### config.mk
export PLATFORM = ihp-sg13g2
export DESIGN_NAME = alu_share_ctrl
export DESIGN_NICKNAME = d
export VERILOG_FILES = /design/src/rtl/alu_share_pkg.sv /design/src/rtl/alu_rr_arb2.sv /design/src/rtl/alu_share_ctrl.sv
export SDC_FILE = /design/constraint.sdc
export NUM_CORES = 1
export LEC_CHECK = 0
export BUFFER_PORTS_ARGS = -buffer_cell sg13g2_buf_4
export CORE_MARGIN = 20
export CORE_UTILIZATION = 53
export CTS_BUF_LIST = sg13g2_buf_8
export CTS_CLUSTER_SIZE = 7
export DETAILED_ROUTE_END_ITERATION = 10
export PLACE_DENSITY = 0.89
export SLEW_MARGIN = 20
export SYNTH_ARGS = -nofsm -noshare
export SYNTH_HDL_FRONTEND = slang
export SYNTH_HIERARCHICAL = 1
export SYNTH_SLANG_ARGS = --single-unit
### constraint.sdc
create_clock -name clk -period 1.55 [get_ports clk]
set_input_delay 0.2325 -clock clk [delete_from_list [all_inputs] [get_ports clk]]
set_output_delay 0.2325 -clock clk [all_outputs]
set_load 0.02 [all_outputs]
### src/rtl/alu_share_pkg.sv
// Shared definitions for the two-requester ALU sequencer: state encoding,
// op codes and the latency-class decode.
package alu_share_pkg;

    typedef logic [1:0] state_t;

    localparam state_t IDLE = 2'd0;
    localparam state_t EXEC = 2'd1;
    localparam state_t RESP = 2'd2;

    localparam logic [2:0] OP_ADD = 3'b000;
    localparam logic [2:0] OP_AND = 3'b001;
    localparam logic [2:0] OP_ADC = 3'b010;
    localparam logic [2:0] OP_SBC = 3'b011;
    localparam logic [2:0] OP_OR  = 3'b100;
    localparam logic [2:0] OP_SUB = 3'b101;
    localparam logic [2:0] OP_XOR = 3'b110;
    localparam logic [2:0] OP_CMP = 3'b111;

    // Ops routed through the adder/subtractor take ARITH_LAT cycles; the rest take one.
    function automatic logic is_arith(input logic [2:0] op);
        case (op)
            OP_ADD, OP_ADC, OP_SBC, OP_SUB, OP_CMP: return 1'b1;
            default:                                return 1'b0;
        endcase
    endfunction

endpackage

### src/rtl/alu_rr_arb2.sv
// Two-way round-robin arbiter, purely combinational; the caller stores last_grant.
module alu_rr_arb2 (
    input  logic valid0,
    input  logic valid1,
    input  logic last_grant,
    output logic gnt_id,
    output logic gnt_valid
);

    assign gnt_valid = valid0 | valid1;
    // On a tie the requester that did not win last time goes next.
    assign gnt_id    = (valid0 & valid1) ? ~last_grant : valid1;

endmodule

### src/rtl/alu_share_ctrl.sv
// Sequencer that time-shares one ALU between two requesters and returns
// each result on a single response channel tagged with the requester id.
module alu_share_ctrl
    import alu_share_pkg::*;
#(
    parameter int WIDTH     = 8,
    parameter int ARITH_LAT = 2
) (
    input  logic             clk,
    input  logic             rst,
    input  logic             req0_valid,
    output logic             req0_ready,
    input  logic [2:0]       req0_op,
    input  logic [WIDTH-1:0] req0_a,
    input  logic [WIDTH-1:0] req0_b,
    input  logic             req1_valid,
    output logic             req1_ready,
    input  logic [2:0]       req1_op,
    input  logic [WIDTH-1:0] req1_a,
    input  logic [WIDTH-1:0] req1_b,
    output logic             resp_valid,
    input  logic             resp_ready,
    output logic [WIDTH-1:0] resp_data,
    output logic             resp_id,
    output logic [2:0]       alu_op,
    output logic [WIDTH-1:0] alu_a,
    output logic [WIDTH-1:0] alu_b,
    input  logic [WIDTH-1:0] alu_y,
    output logic             busy
);

    localparam int               CNT_W     = $clog2(ARITH_LAT + 1);
    localparam logic [CNT_W-1:0] ARITH_CNT = CNT_W'(ARITH_LAT - 1);

    state_t             r_state;
    state_t             w_next_state;
    logic               r_last_grant;
    logic [CNT_W-1:0]   r_cnt;
    logic [2:0]         r_op;
    logic [WIDTH-1:0]   r_a;
    logic [WIDTH-1:0]   r_b;
    logic               r_id;
    logic [WIDTH-1:0]   r_resp_data;
    logic               r_resp_id;

    logic               w_gnt_id;
    logic               w_gnt_valid;
    logic [2:0]         w_sel_op;
    logic [WIDTH-1:0]   w_sel_a;
    logic [WIDTH-1:0]   w_sel_b;

    alu_rr_arb2 u_arb (
        .valid0     (req0_valid),
        .valid1     (req1_valid),
        .last_grant (r_last_grant),
        .gnt_id     (w_gnt_id),
        .gnt_valid  (w_gnt_valid)
    );

    assign w_sel_op = w_gnt_id ? req1_op : req0_op;
    assign w_sel_a  = w_gnt_id ? req1_a  : req0_a;
    assign w_sel_b  = w_gnt_id ? req1_b  : req0_b;

    // NOTE: sequential state uses non-blocking assignments so every flop samples pre-edge values.
    always_ff @(posedge clk or posedge rst) begin
        if (rst) r_state <= IDLE;
        else     r_state <= w_next_state;
    end

    // NOTE: the default assignment ahead of the case keeps this block free of inferred latches.
    always_comb begin
        w_next_state = r_state;
        case (r_state)
            IDLE:    if (w_gnt_valid)   w_next_state = EXEC;
            EXEC:    if (r_cnt == '0)   w_next_state = RESP;
            RESP:    if (resp_ready)    w_next_state = IDLE;
            default:                    w_next_state = IDLE;
        endcase
    end

    always_comb begin
        req0_ready = 1'b0;
        req1_ready = 1'b0;
        // Gated by rst so ready reads 0 throughout reset even with valid held high.
        if (!rst && r_state == IDLE && w_gnt_valid) begin
            req0_ready = ~w_gnt_id;
            req1_ready = w_gnt_id;
        end
        resp_valid = (r_state == RESP);
        busy       = (r_state == EXEC) || (r_state == RESP);
    end

    always_ff @(posedge clk or posedge rst) begin
        if (rst) begin
            r_last_grant <= 1'b1;
            r_cnt        <= '0;
            r_op         <= '0;
            r_a          <= '0;
            r_b          <= '0;
            r_id         <= 1'b0;
            r_resp_data  <= '0;
            r_resp_id    <= 1'b0;
        end else begin
            case (r_state)
                IDLE: begin
                    if (w_gnt_valid) begin
                        r_id         <= w_gnt_id;
                        r_last_grant <= w_gnt_id;
                        r_op         <= w_sel_op;
                        r_a          <= w_sel_a;
                        r_b          <= w_sel_b;
                        r_cnt        <= is_arith(w_sel_op) ? ARITH_CNT : '0;
                    end
                end
                EXEC: begin
                    if (r_cnt != '0) begin
                        r_cnt <= r_cnt - CNT_W'(1);
                    end else begin
                        r_resp_data <= alu_y;
                        r_resp_id   <= r_id;
                    end
                end
                default: ;
            endcase
        end
    end

    // The ALU inputs come straight from the latch registers, so they hold between ops.
    assign alu_op    = r_op;
    assign alu_a     = r_a;
    assign alu_b     = r_b;
    assign resp_data = r_resp_data;
    assign resp_id   = r_resp_id;

endmodule

# Word-level counts from Yosys, hierarchy flattened
# Index checks and enable logic that the tools add are counted.
[op_classes]
n_addsub = 1
multipliers = 0
n_div = 0
magnitude_cmp = 0
n_eq_ne = 10
shift = 0
n_mux = 17
bitwise = 5
n_reduce_logical = 14
[op_table]
columns = ["op", "n"]
rows = [
  ["8-bit 2-to-1 mux", 2],
  ["2-bit 2-to-1 mux", 5],
  ["1-bit 2-to-1 mux", 7],
  ["3-bit by 2-bit == test with 1-bit output, second input constant", 2],
  ["3-bit == test, second input constant", 2],
  ["2-bit one-hot mux with 3 select lines", 1],
  ["3-bit AND reduction", 2],
  ["5-bit OR reduction", 1],
  ["2-bit zero test", 2],
  ["2-bit by 1-bit inequality test with 1-bit output, second input constant", 2],
  ["2-bit inequality test, second input constant", 2],
  ["2-bit one-hot mux with 2 select lines", 1],
  ["2-bit AND reduction", 2],
  ["2-bit nonzero test", 2],
  ["3-bit zero test", 1],
  ["3-bit 2-to-1 mux", 1],
  ["1-bit inverter", 3],
  ["2-bit by 1-bit == test with 1-bit output, second input constant", 1],
  ["2-bit == test, second input constant", 1],
  ["1-bit logical AND", 2],
  ["2-bit by 1-bit subtractor with 2-bit output, second input constant", 1],
  ["1-bit AND", 1],
  ["1-bit zero test", 1],
  ["1-bit logical OR", 1],
  ["1-bit OR", 1],
]
[word_totals]
register_bits = 34
latchBits = 0
ramBits = 0
rom_bits = 0
inputBits = 51
output_inout_bits = 32
elab_cells = 56
n_memories = 0

# Depth between registers and ports, before layout
# Gate-level depths: netlist of run 1.
[logic_depth]
ltp_word = 11
mapped_depth = 7
ltp_nobuf = 6

# Cells and area by module
# The synthesis of run 1 kept the hierarchy.
[by_module_without_submodules]
columns = ["mod", "instances", "cells_each", "area_each_um2", "seq_area_each_um2"]
rows = [
  ["alu_share_ctrl", 1, 165, 2941.1, 1665.6],
  ["alu_rr_arb2", 1, 3, 23.6, 0.0],
]

# Worst setup path after synthesis of run 1
# No wires, ideal clock.
[synth_timing]
path_type = "input port to output port"
from = "in req1_valid"
to = "out req1_ready"
t_arrival_ps = 839
t_required_ps = 1317
setup_slack_ps = 478
stages = 6
path_buffers = 2
path_cell_list = "inv_1 a21oi_1 buf_2 inv_1 buf_1 nor3_1"
[synth_between]
elab_chain_len = 3
elab_cells_between_ends = 5
classes_between = "2 x mux; 2 x bitwise; 1 x reduce/logical"
[synth_lines]
columns = ["item", "line", "source"]
rows = [
  ["start: declaration", "alu_share_ctrl.sv:16", "input logic req1_valid,"],
  ["1-bit AND", "alu_rr_arb2.sv:12", "assign gnt_id = (valid0 & valid1) ? ~last_grant : valid1;"],
  ["1-bit 2-to-1 mux *", "alu_rr_arb2.sv:12", ""],
  ["via w_gnt_id", "alu_share_ctrl.sv:46", "logic w_gnt_id;"],
  ["1-bit 2-to-1 mux *", "alu_share_ctrl.sv:85", "if (!rst && r_state == IDLE && w_gnt_valid) begin"],
  ["end: declaration", "alu_share_ctrl.sv:17", "output logic req1_ready,"],
]
# The timed path passes the listed nets; every way through them passes the cells marked *.

# Worst setup path in the final report of run 1
[layout_timing]
from = "reg r_last_grant"
to = "out req0_ready"
[layout_between]
elab_chain_len = 4
[layout_lines]
columns = ["item", "line", "source"]
rows = [
  ["start: declaration", "alu_share_ctrl.sv:37", "logic r_last_grant;"],
  ["start signal: assignment", "alu_share_ctrl.sv:108", "r_last_grant <= w_gnt_id;"],
  ["1-bit inverter", "alu_rr_arb2.sv:12", ""],
  ["1-bit 2-to-1 mux", "alu_rr_arb2.sv:12", ""],
  ["via w_gnt_id", "alu_share_ctrl.sv:46", ""],
  ["1-bit inverter", "alu_share_ctrl.sv:86", "req0_ready = ~w_gnt_id;"],
  ["1-bit 2-to-1 mux", "alu_share_ctrl.sv:85", ""],
  ["end: declaration", "alu_share_ctrl.sv:12", "output logic req0_ready,"],
]
# The timed path passes the listed nets, and every way through them passes these cells.

==> results of run 1 <==
-- flip-flops by register name (all words and copies together) (netlist names) --
signal	flops
r_last_grant	1
alu_b	8
resp_data	8
alu_a	8
resp_id	1
r_cnt	2
alu_op	3
r_state	2
r_id	1
-- final timing paths --
check / end / slack (ns)
setup / recovery: req0_ready / 0.32
hold / removal: resp_data[7]$_DFFE_PP0P_ / 0.26
setup reg to reg: alu_a[6]$_DFFE_PP0P_ / 0.40
hold reg to reg: alu_b[3]$_DFFE_PP0P_ / 0.30
max in group asynchronous: resp_data[1]$_DFFE_PP0P_ / 0.72
min in group asynchronous: r_last_grant$_DFFE_PP1P_ / 0.43
-- layer usage --
metal / GRT usage, % / vias up / wire (µm)
Metal4: 0 / 0 / 10
Metal2: 19.61 / 618 / 3893
Metal1: - / 785 / -
Metal5: 0 / - / 0
Metal3: 11.84 / 2 / 3067
-- placed cells by master, fill, tap and decap left out, drive strengths merged --
| master | n |
|---|---|
| a21oi | 39 |
| a22oi | 1 |
| and2 | 20 |
| and3 | 1 |
| buf | 108 |
| dfrbpq | 34 |
| inv | 13 |
| mux2 | 11 |
| nand2b | 1 |
| nand3b | 1 |
| nor2 | 27 |
| nor2b | 1 |
| nor3 | 6 |
| o21ai | 5 |
| or2 | 2 |
| xor2 | 1 |
-- through the flow --
stage               hold slack, ns  setup slack, ns  power (mW)
finish                      0.2623           0.3189       4.055
global route                0.2579           0.2219       4.258
CTS                         0.2607           0.3017       4.091
detailed placement          0.2993           0.3023       3.399
global placement            0.2930           0.3564       3.354
floorplan                   0.2929           0.4781       2.721
-- critical path, delay by kind of cell, from the launching register on --
kind	cells	cell delay [ns]
simple gates	1	0.16
compound gates	1	0.12
buf+inv	3	0.36
flops	1	0.18
-- layout make-up --
type                       instances  share of cell area [%]
inverter                           7                  0.8646
sequential                        34                   37.79
timing repair buffer              99                   29.97
clock inverter                     6                  0.7410
multi-input combinational        116                   25.81
clock buffer                       9                   4.817
-- logic make-up (layout without fill, tap and decap cells) --
family | after synthesis | after routing | share of synthesized area, %
flops | 34 | 34 | 56.18
compound gates | 45 | 45 | 13.83
mux | 11 | 11 | 6.732
xor+xnor | 1 | 1 | 0.4896
simple gates | 59 | 59 | 17.32
buf+inv | 18 | 121 | 5.447
-- power groups by stage --
stage	Combinational [mW]	Sequential (mW)	Clock, mW
6_report	1.44	1.94	0.675
5_1_grt	1.56	1.97	0.721
4_1_cts	1.46	1.95	0.683
3_5_place_dp	1.45	1.95	0
3_3_place_gp	1.42	1.94	0
2_1_floorplan	0.625	2.10	0
==> flow_metrics.tcl, run 1 <==
set metrics [dict create \
    end_kind "output pin" \
    finalHoldViolations 0 \
    drive_gt1_share_pct 36.16 \
    dp_cells 256 \
    yosysTopAreaCell "dfrbpq_1" \
    core_um2 5343 \
    skew_ns 0.002319 \
    gp_congestion 0.5833 \
    firstDrtPassIters 4 \
    cts_buffer_depth 2 \
    synth.ff_latch_count 34 \
    wl_um 6971 \
    tap_cells 0 \
    antenna_cells 0 \
    yosysMostFrequentCell "a21oi_1" \
    grt_max_degree 9 \
    wl_per_cell_um 25.72 \
    rsz0062_at_grt "no" \
    area_growth_syn_to_layout_pct 48.65 \
    p_seq_share_pct 47.9 \
    min_path_type "input port to flip-flop" \
    port_buffers 82 \
    drc 0 \
    drv_fanout 0 \
    worst_path_max_delay_cell "dfrbpq_1" \
    hp-start "alu_y[7]" \
    clockPowerShare_pct 16.6 \
    p_per_area_nw_per_um2 920.0 \
    via_per_inst 5.185 \
    syn_area_per_cell_um2 17.65 \
    slew_viol_final 0 \
    postCtsResizedCells 0 \
    die_area_um2 13180 \
    drtIter0Drc 65 \
    irDropWorstVdd_mv 4.926 \
    cp_cell_sequence "inv_1 -> a21oi_1 -> buf_1 -> nor3_1 -> buf_4" \
    initial_utilization_pct 55.48 \
    maxCapViolations 0 \
    startpoint_type "flip-flop" \
    synth_nets 219 \
    switching_power_mw 1.107 \
    ios 83 \
    timing.final.crit_share_pct 79.43 \
    grt_pass1_wl_um 10500 \
    clk_latency_ns 0.17 \
    yosys_most_used_dff "dfrbpq_1" \
    outcome "finished, final reports clean" \
    seq_area_frac_synth_pct 56.18 \
    die_w_um 114.8 \
    final_cells 271 \
    r2r_cells 7 \
    fillers 210 \
    required_ns 1.32 \
    ys_types 20 \
    antenna_found_initial 0 \
    path_max_fanout 8 \
    yosysWarnings 4 \
    finalSetupViolations 0 \
    comb_power_share_pct 35.5 \
    final_area_um2 4407 \
    path_clk_slew_ns 0.02 \
    synth.top_cell.area_share_pct 56.18 \
    crit_path_start "r_last_grant$_DFFE_PP1P_" \
    dp_hpwl_um 5845 \
    slew_headroom_pct 90.63 \
    intPower_mw 2.948 \
    cts_setup_buffers 0 \
    cts_sinks 34 \
    critPathMaxStageDelay_ns 0.18 \
    cts_hold_buf 0 \
    finalCoreUtilization_pct 82.48 \
    tritoncts "done" \
    path_class "flip-flop to output pin" \
    synthTopCellsByCount "39 x a21oi_1, 34 x dfrbpq_1, 27 x nor2_1, 20 x and2_1, 11 x mux2_1" \
    leakage_nw 99.67 \
    tightest_slew_ns 0.2349 \
    grt_pass1_vias 1513 \
    synth_area_leaders "dfrbpq_1 56%, a21oi_1 12%, mux2_1 6.7%, nor2_1 6.6%, and2_1 6.1%" \
    synthCells 168 \
    fmax_ghz 0.8123 \
    final_nets 318 \
    ant_nets 0 \
    min_period_ns 1.231 \
    row_count 19 \
    root_buffer "buf_8" \
    cts_max_level 3 \
    place_area_um2 4162 \
    vias 1405 \
    overflow 0 \
    r2r_start "r_last_grant$_DFFE_PP1P_" \
    grtUsageTotal_pct 7.618 \
    holdPathStages 2 \
    arrival_ns 1.00 \
    seq_area_um2 1666 \
    tns_ns 0 \
    die_h_um 114.8 \
    multiInputGateArea_um2 1138 \
    switching_share_pct 27.29 \
    synthesis.area_um2 2965 \
    cts_made_buffers 9 \
]
(Power assumes the default switching activity.)
==> run 2: changes to the inputs <==
ABC_AREA = 1   (was not set)
CORE_UTILIZATION = 48   (was 53)
PLACE_DENSITY = 0.83   (was 0.89)
clock period = 1.3 ns   (was 1.55 ns; I/O delays follow)
==> flow_metrics.tcl, run 2 <==
set metrics [dict create \
    outcome "finished, final reports clean" \
    final_nets 313 \
    dp_cells 251 \
    seq_area_um2 1666 \
    slew_viol_final 0 \
    die_h_um 116.1 \
    crit_path_frequent_cell "inv_1" \
    grtUsageTotal_pct 7.112 \
    hold_ws_ns 0.1874 \
    drtIter0Drc 66 \
    path_depth 5 \
    synth.ff_latch_count 34 \
    synthTopCellsByCount "59 x nand2_1, 34 x dfrbpq_1, 12 x inv_1, 9 x mux2_1" \
    cts_hold_buf 0 \
    tns_ns 0 \
    wl_per_cell_um 24.73 \
    min_path_type "input port to flip-flop" \
    die_w_um 116.1 \
    final_area_um2 4258 \
    ant_nets 0 \
    synth.top_cell.area_share_pct 60.01 \
    critPathMaxStageDelay_ns 0.17 \
    power_mw 4.709 \
    vias 1377 \
    endpoint "req1_ready" \
    drv_fanout 0 \
    grt_pass1_vias 1530 \
    root_buffer "buf_8" \
    syn_area_per_cell_um2 17.46 \
    row_count 19 \
    skew_ns 0.001152 \
    final_common_cell "buf_4" \
    end_kind "output pin" \
    antenna_found_initial 0 \
    port_buffers 82 \
    yosys_most_used_dff "dfrbpq_1" \
    synth_area_leaders "dfrbpq_1 60%, nand2_1 15%, mux2_1 5.9%, a22oi_1 3.1%, nand3_1 2.6%" \
    ys_types 20 \
    overflow 0 \
    r2r_cells 7 \
    min_period_ns 1.151 \
    cts_sinks 34 \
    final_cell_mix "82 x buf_4, 59 x nand2_1, 34 x dfrbpq_1" \
    via_per_inst 5.177 \
    slew_headroom_pct 91.33 \
    irDropWorstVdd_mv 8.738 \
    finalCoreUtilization_pct 78.18 \
    leakage_nw 115.9 \
    arrival_ns 0.96 \
    crit_path_start "r_last_grant$_DFFE_PP1P_" \
    drc 0 \
    worst_path_max_delay_cell "dfrbpq_1" \
    initial_utilization_pct 50.97 \
    wl_um 6577 \
    antenna_cells 0 \
    area_growth_syn_to_layout_pct 53.40 \
    postCtsResizedCells 0 \
    final_cells 266 \
    finalSetupViolations 0 \
    yosysWarnings 4 \
    gp_congestion 0.5951 \
    maxCapViolations 0 \
    tritoncts "done" \
    die_area_um2 13470 \
    synthesis.area_um2 2776 \
    core_um2 5447 \
    crit_family "buffers and inverters" \
    startpoint_type "flip-flop" \
    drive_gt1_share_pct 38.35 \
    fillers 227 \
    cp_cell_sequence "inv_1 -> a21oi_2 -> inv_1 -> nor3_1 -> buf_4" \
    yosysMostFrequentCell "nand2_1" \
    crit_buf_inv 3 \
    tap_cells 0 \
    yosysTopAreaCell "dfrbpq_1" \
    setup_ws_ns 0.1492 \
    path_clk_slew_ns 0.03 \
    firstDrtPassIters 4 \
    cts_setup_buffers 0 \
    rsz0062_at_grt "no" \
    timing.final.crit_share_pct 88.52 \
    dp_hpwl_um 5542 \
    path_max_fanout 6 \
    cts_max_level 3 \
    p_per_area_nw_per_um2 1106 \
    seq_area_frac_synth_pct 60.01 \
    worstReg2RegEnd "alu_b[0]$_DFFE_PP0P_" \
    clk_latency_ns 0.16 \
    cts_buffer_depth 2 \
    fmax_ghz 0.8690 \
    multiInputGateArea_um2 956.2 \
    grt_max_degree 9 \
    finalHoldViolations 0 \
    place_area_um2 4013 \
    r2r_start "r_last_grant$_DFFE_PP1P_" \
    tightest_slew_ns 0.2174 \
    reg2reg_slack_ns 0.22 \
    path_class "flip-flop to output pin" \
    required_ns 1.11 \
    ios 83 \
    cts_made_buffers 9 \
    synthCells 159 \
    grt_pass1_wl_um 10400 \
    dp_slack_ns 0.1376 \
    synth_nets 210 \
]
## run 2: changes by cell type in the layout (fill, tap and decap cells not counted), sizes merged, moves of 2 or more
cell,delta
nor2,-19
buf,-2
inv,+7
mux2,-2
nand2,+59
nand3,+8
a22oi,+7
and2,-20
or2,-2
nor3,-3
o21ai,-3
a21oi,-32
## run 2: worst min-delay path by stage
stage | slack [ns] | start | endpoint | cells past startpoint
CTS | 0.18 | resp_ready | r_state[1]$_DFFE_PP0P_ | 2
finish | 0.19 | resp_ready | r_state[1]$_DFFE_PP0P_ | 2
global route | 0.18 | resp_ready | r_state[1]$_DFFE_PP0P_ | 2
floorplan | 0.26 | r_cnt[1]$_DFFE_PP0P_ | r_cnt[1]$_DFFE_PP0P_ | 1
detailed placement | 0.27 | r_cnt[1]$_DFFE_PP0P_ | r_cnt[1]$_DFFE_PP0P_ | 1
global placement | 0.27 | r_cnt[1]$_DFFE_PP0P_ | r_cnt[1]$_DFFE_PP0P_ | 1
## run 2: kinds of logic after synthesis
| logic type | after synthesis | share of synthesized area, % |
|---|---|---|
| AO/OA/AOI/OAI | 17 | 6.264 |
| buffers and inverters | 19 | 5.556 |
| flip-flops | 34 | 60.01 |
| multiplexers | 9 | 5.883 |
| AND/OR/NAND/NOR | 80 | 22.29 |
## run 2: per-layer routing
layer | routed length, µm | global-route usage, % | share of wire, %
Metal2 | 3443 | 17.16 | 52
Metal3 | 3063 | 11.90 | 47
Metal4 | 71 | 0 | 1.1
Metal5 | 0 | 0 | 0
## run 2: layout make-up
cell class	instances	area share (%)
clock inverter	6	0.7669
multi-input combinational	106	22.45
sequential	34	39.11
inverter	14	1.960
timing repair buffer	97	30.72
clock buffer	9	4.985
## run 2: power breakdown
group / internal, mW / switching, mW
clock network: 0.521 / 0.283
registers: 2.11 / 0.171
logic: 0.818 / 0.808
## run 2: worst register-to-register path: stages, from the launching register on
cell	delay, ns
dfrbpq_1	0.17
inv_1	0.05
a21oi_2	0.14
inv_1	0.14
nor2_2	0.13
buf_1	0.19
a22oi_1	0.10
nand2_1	0.05
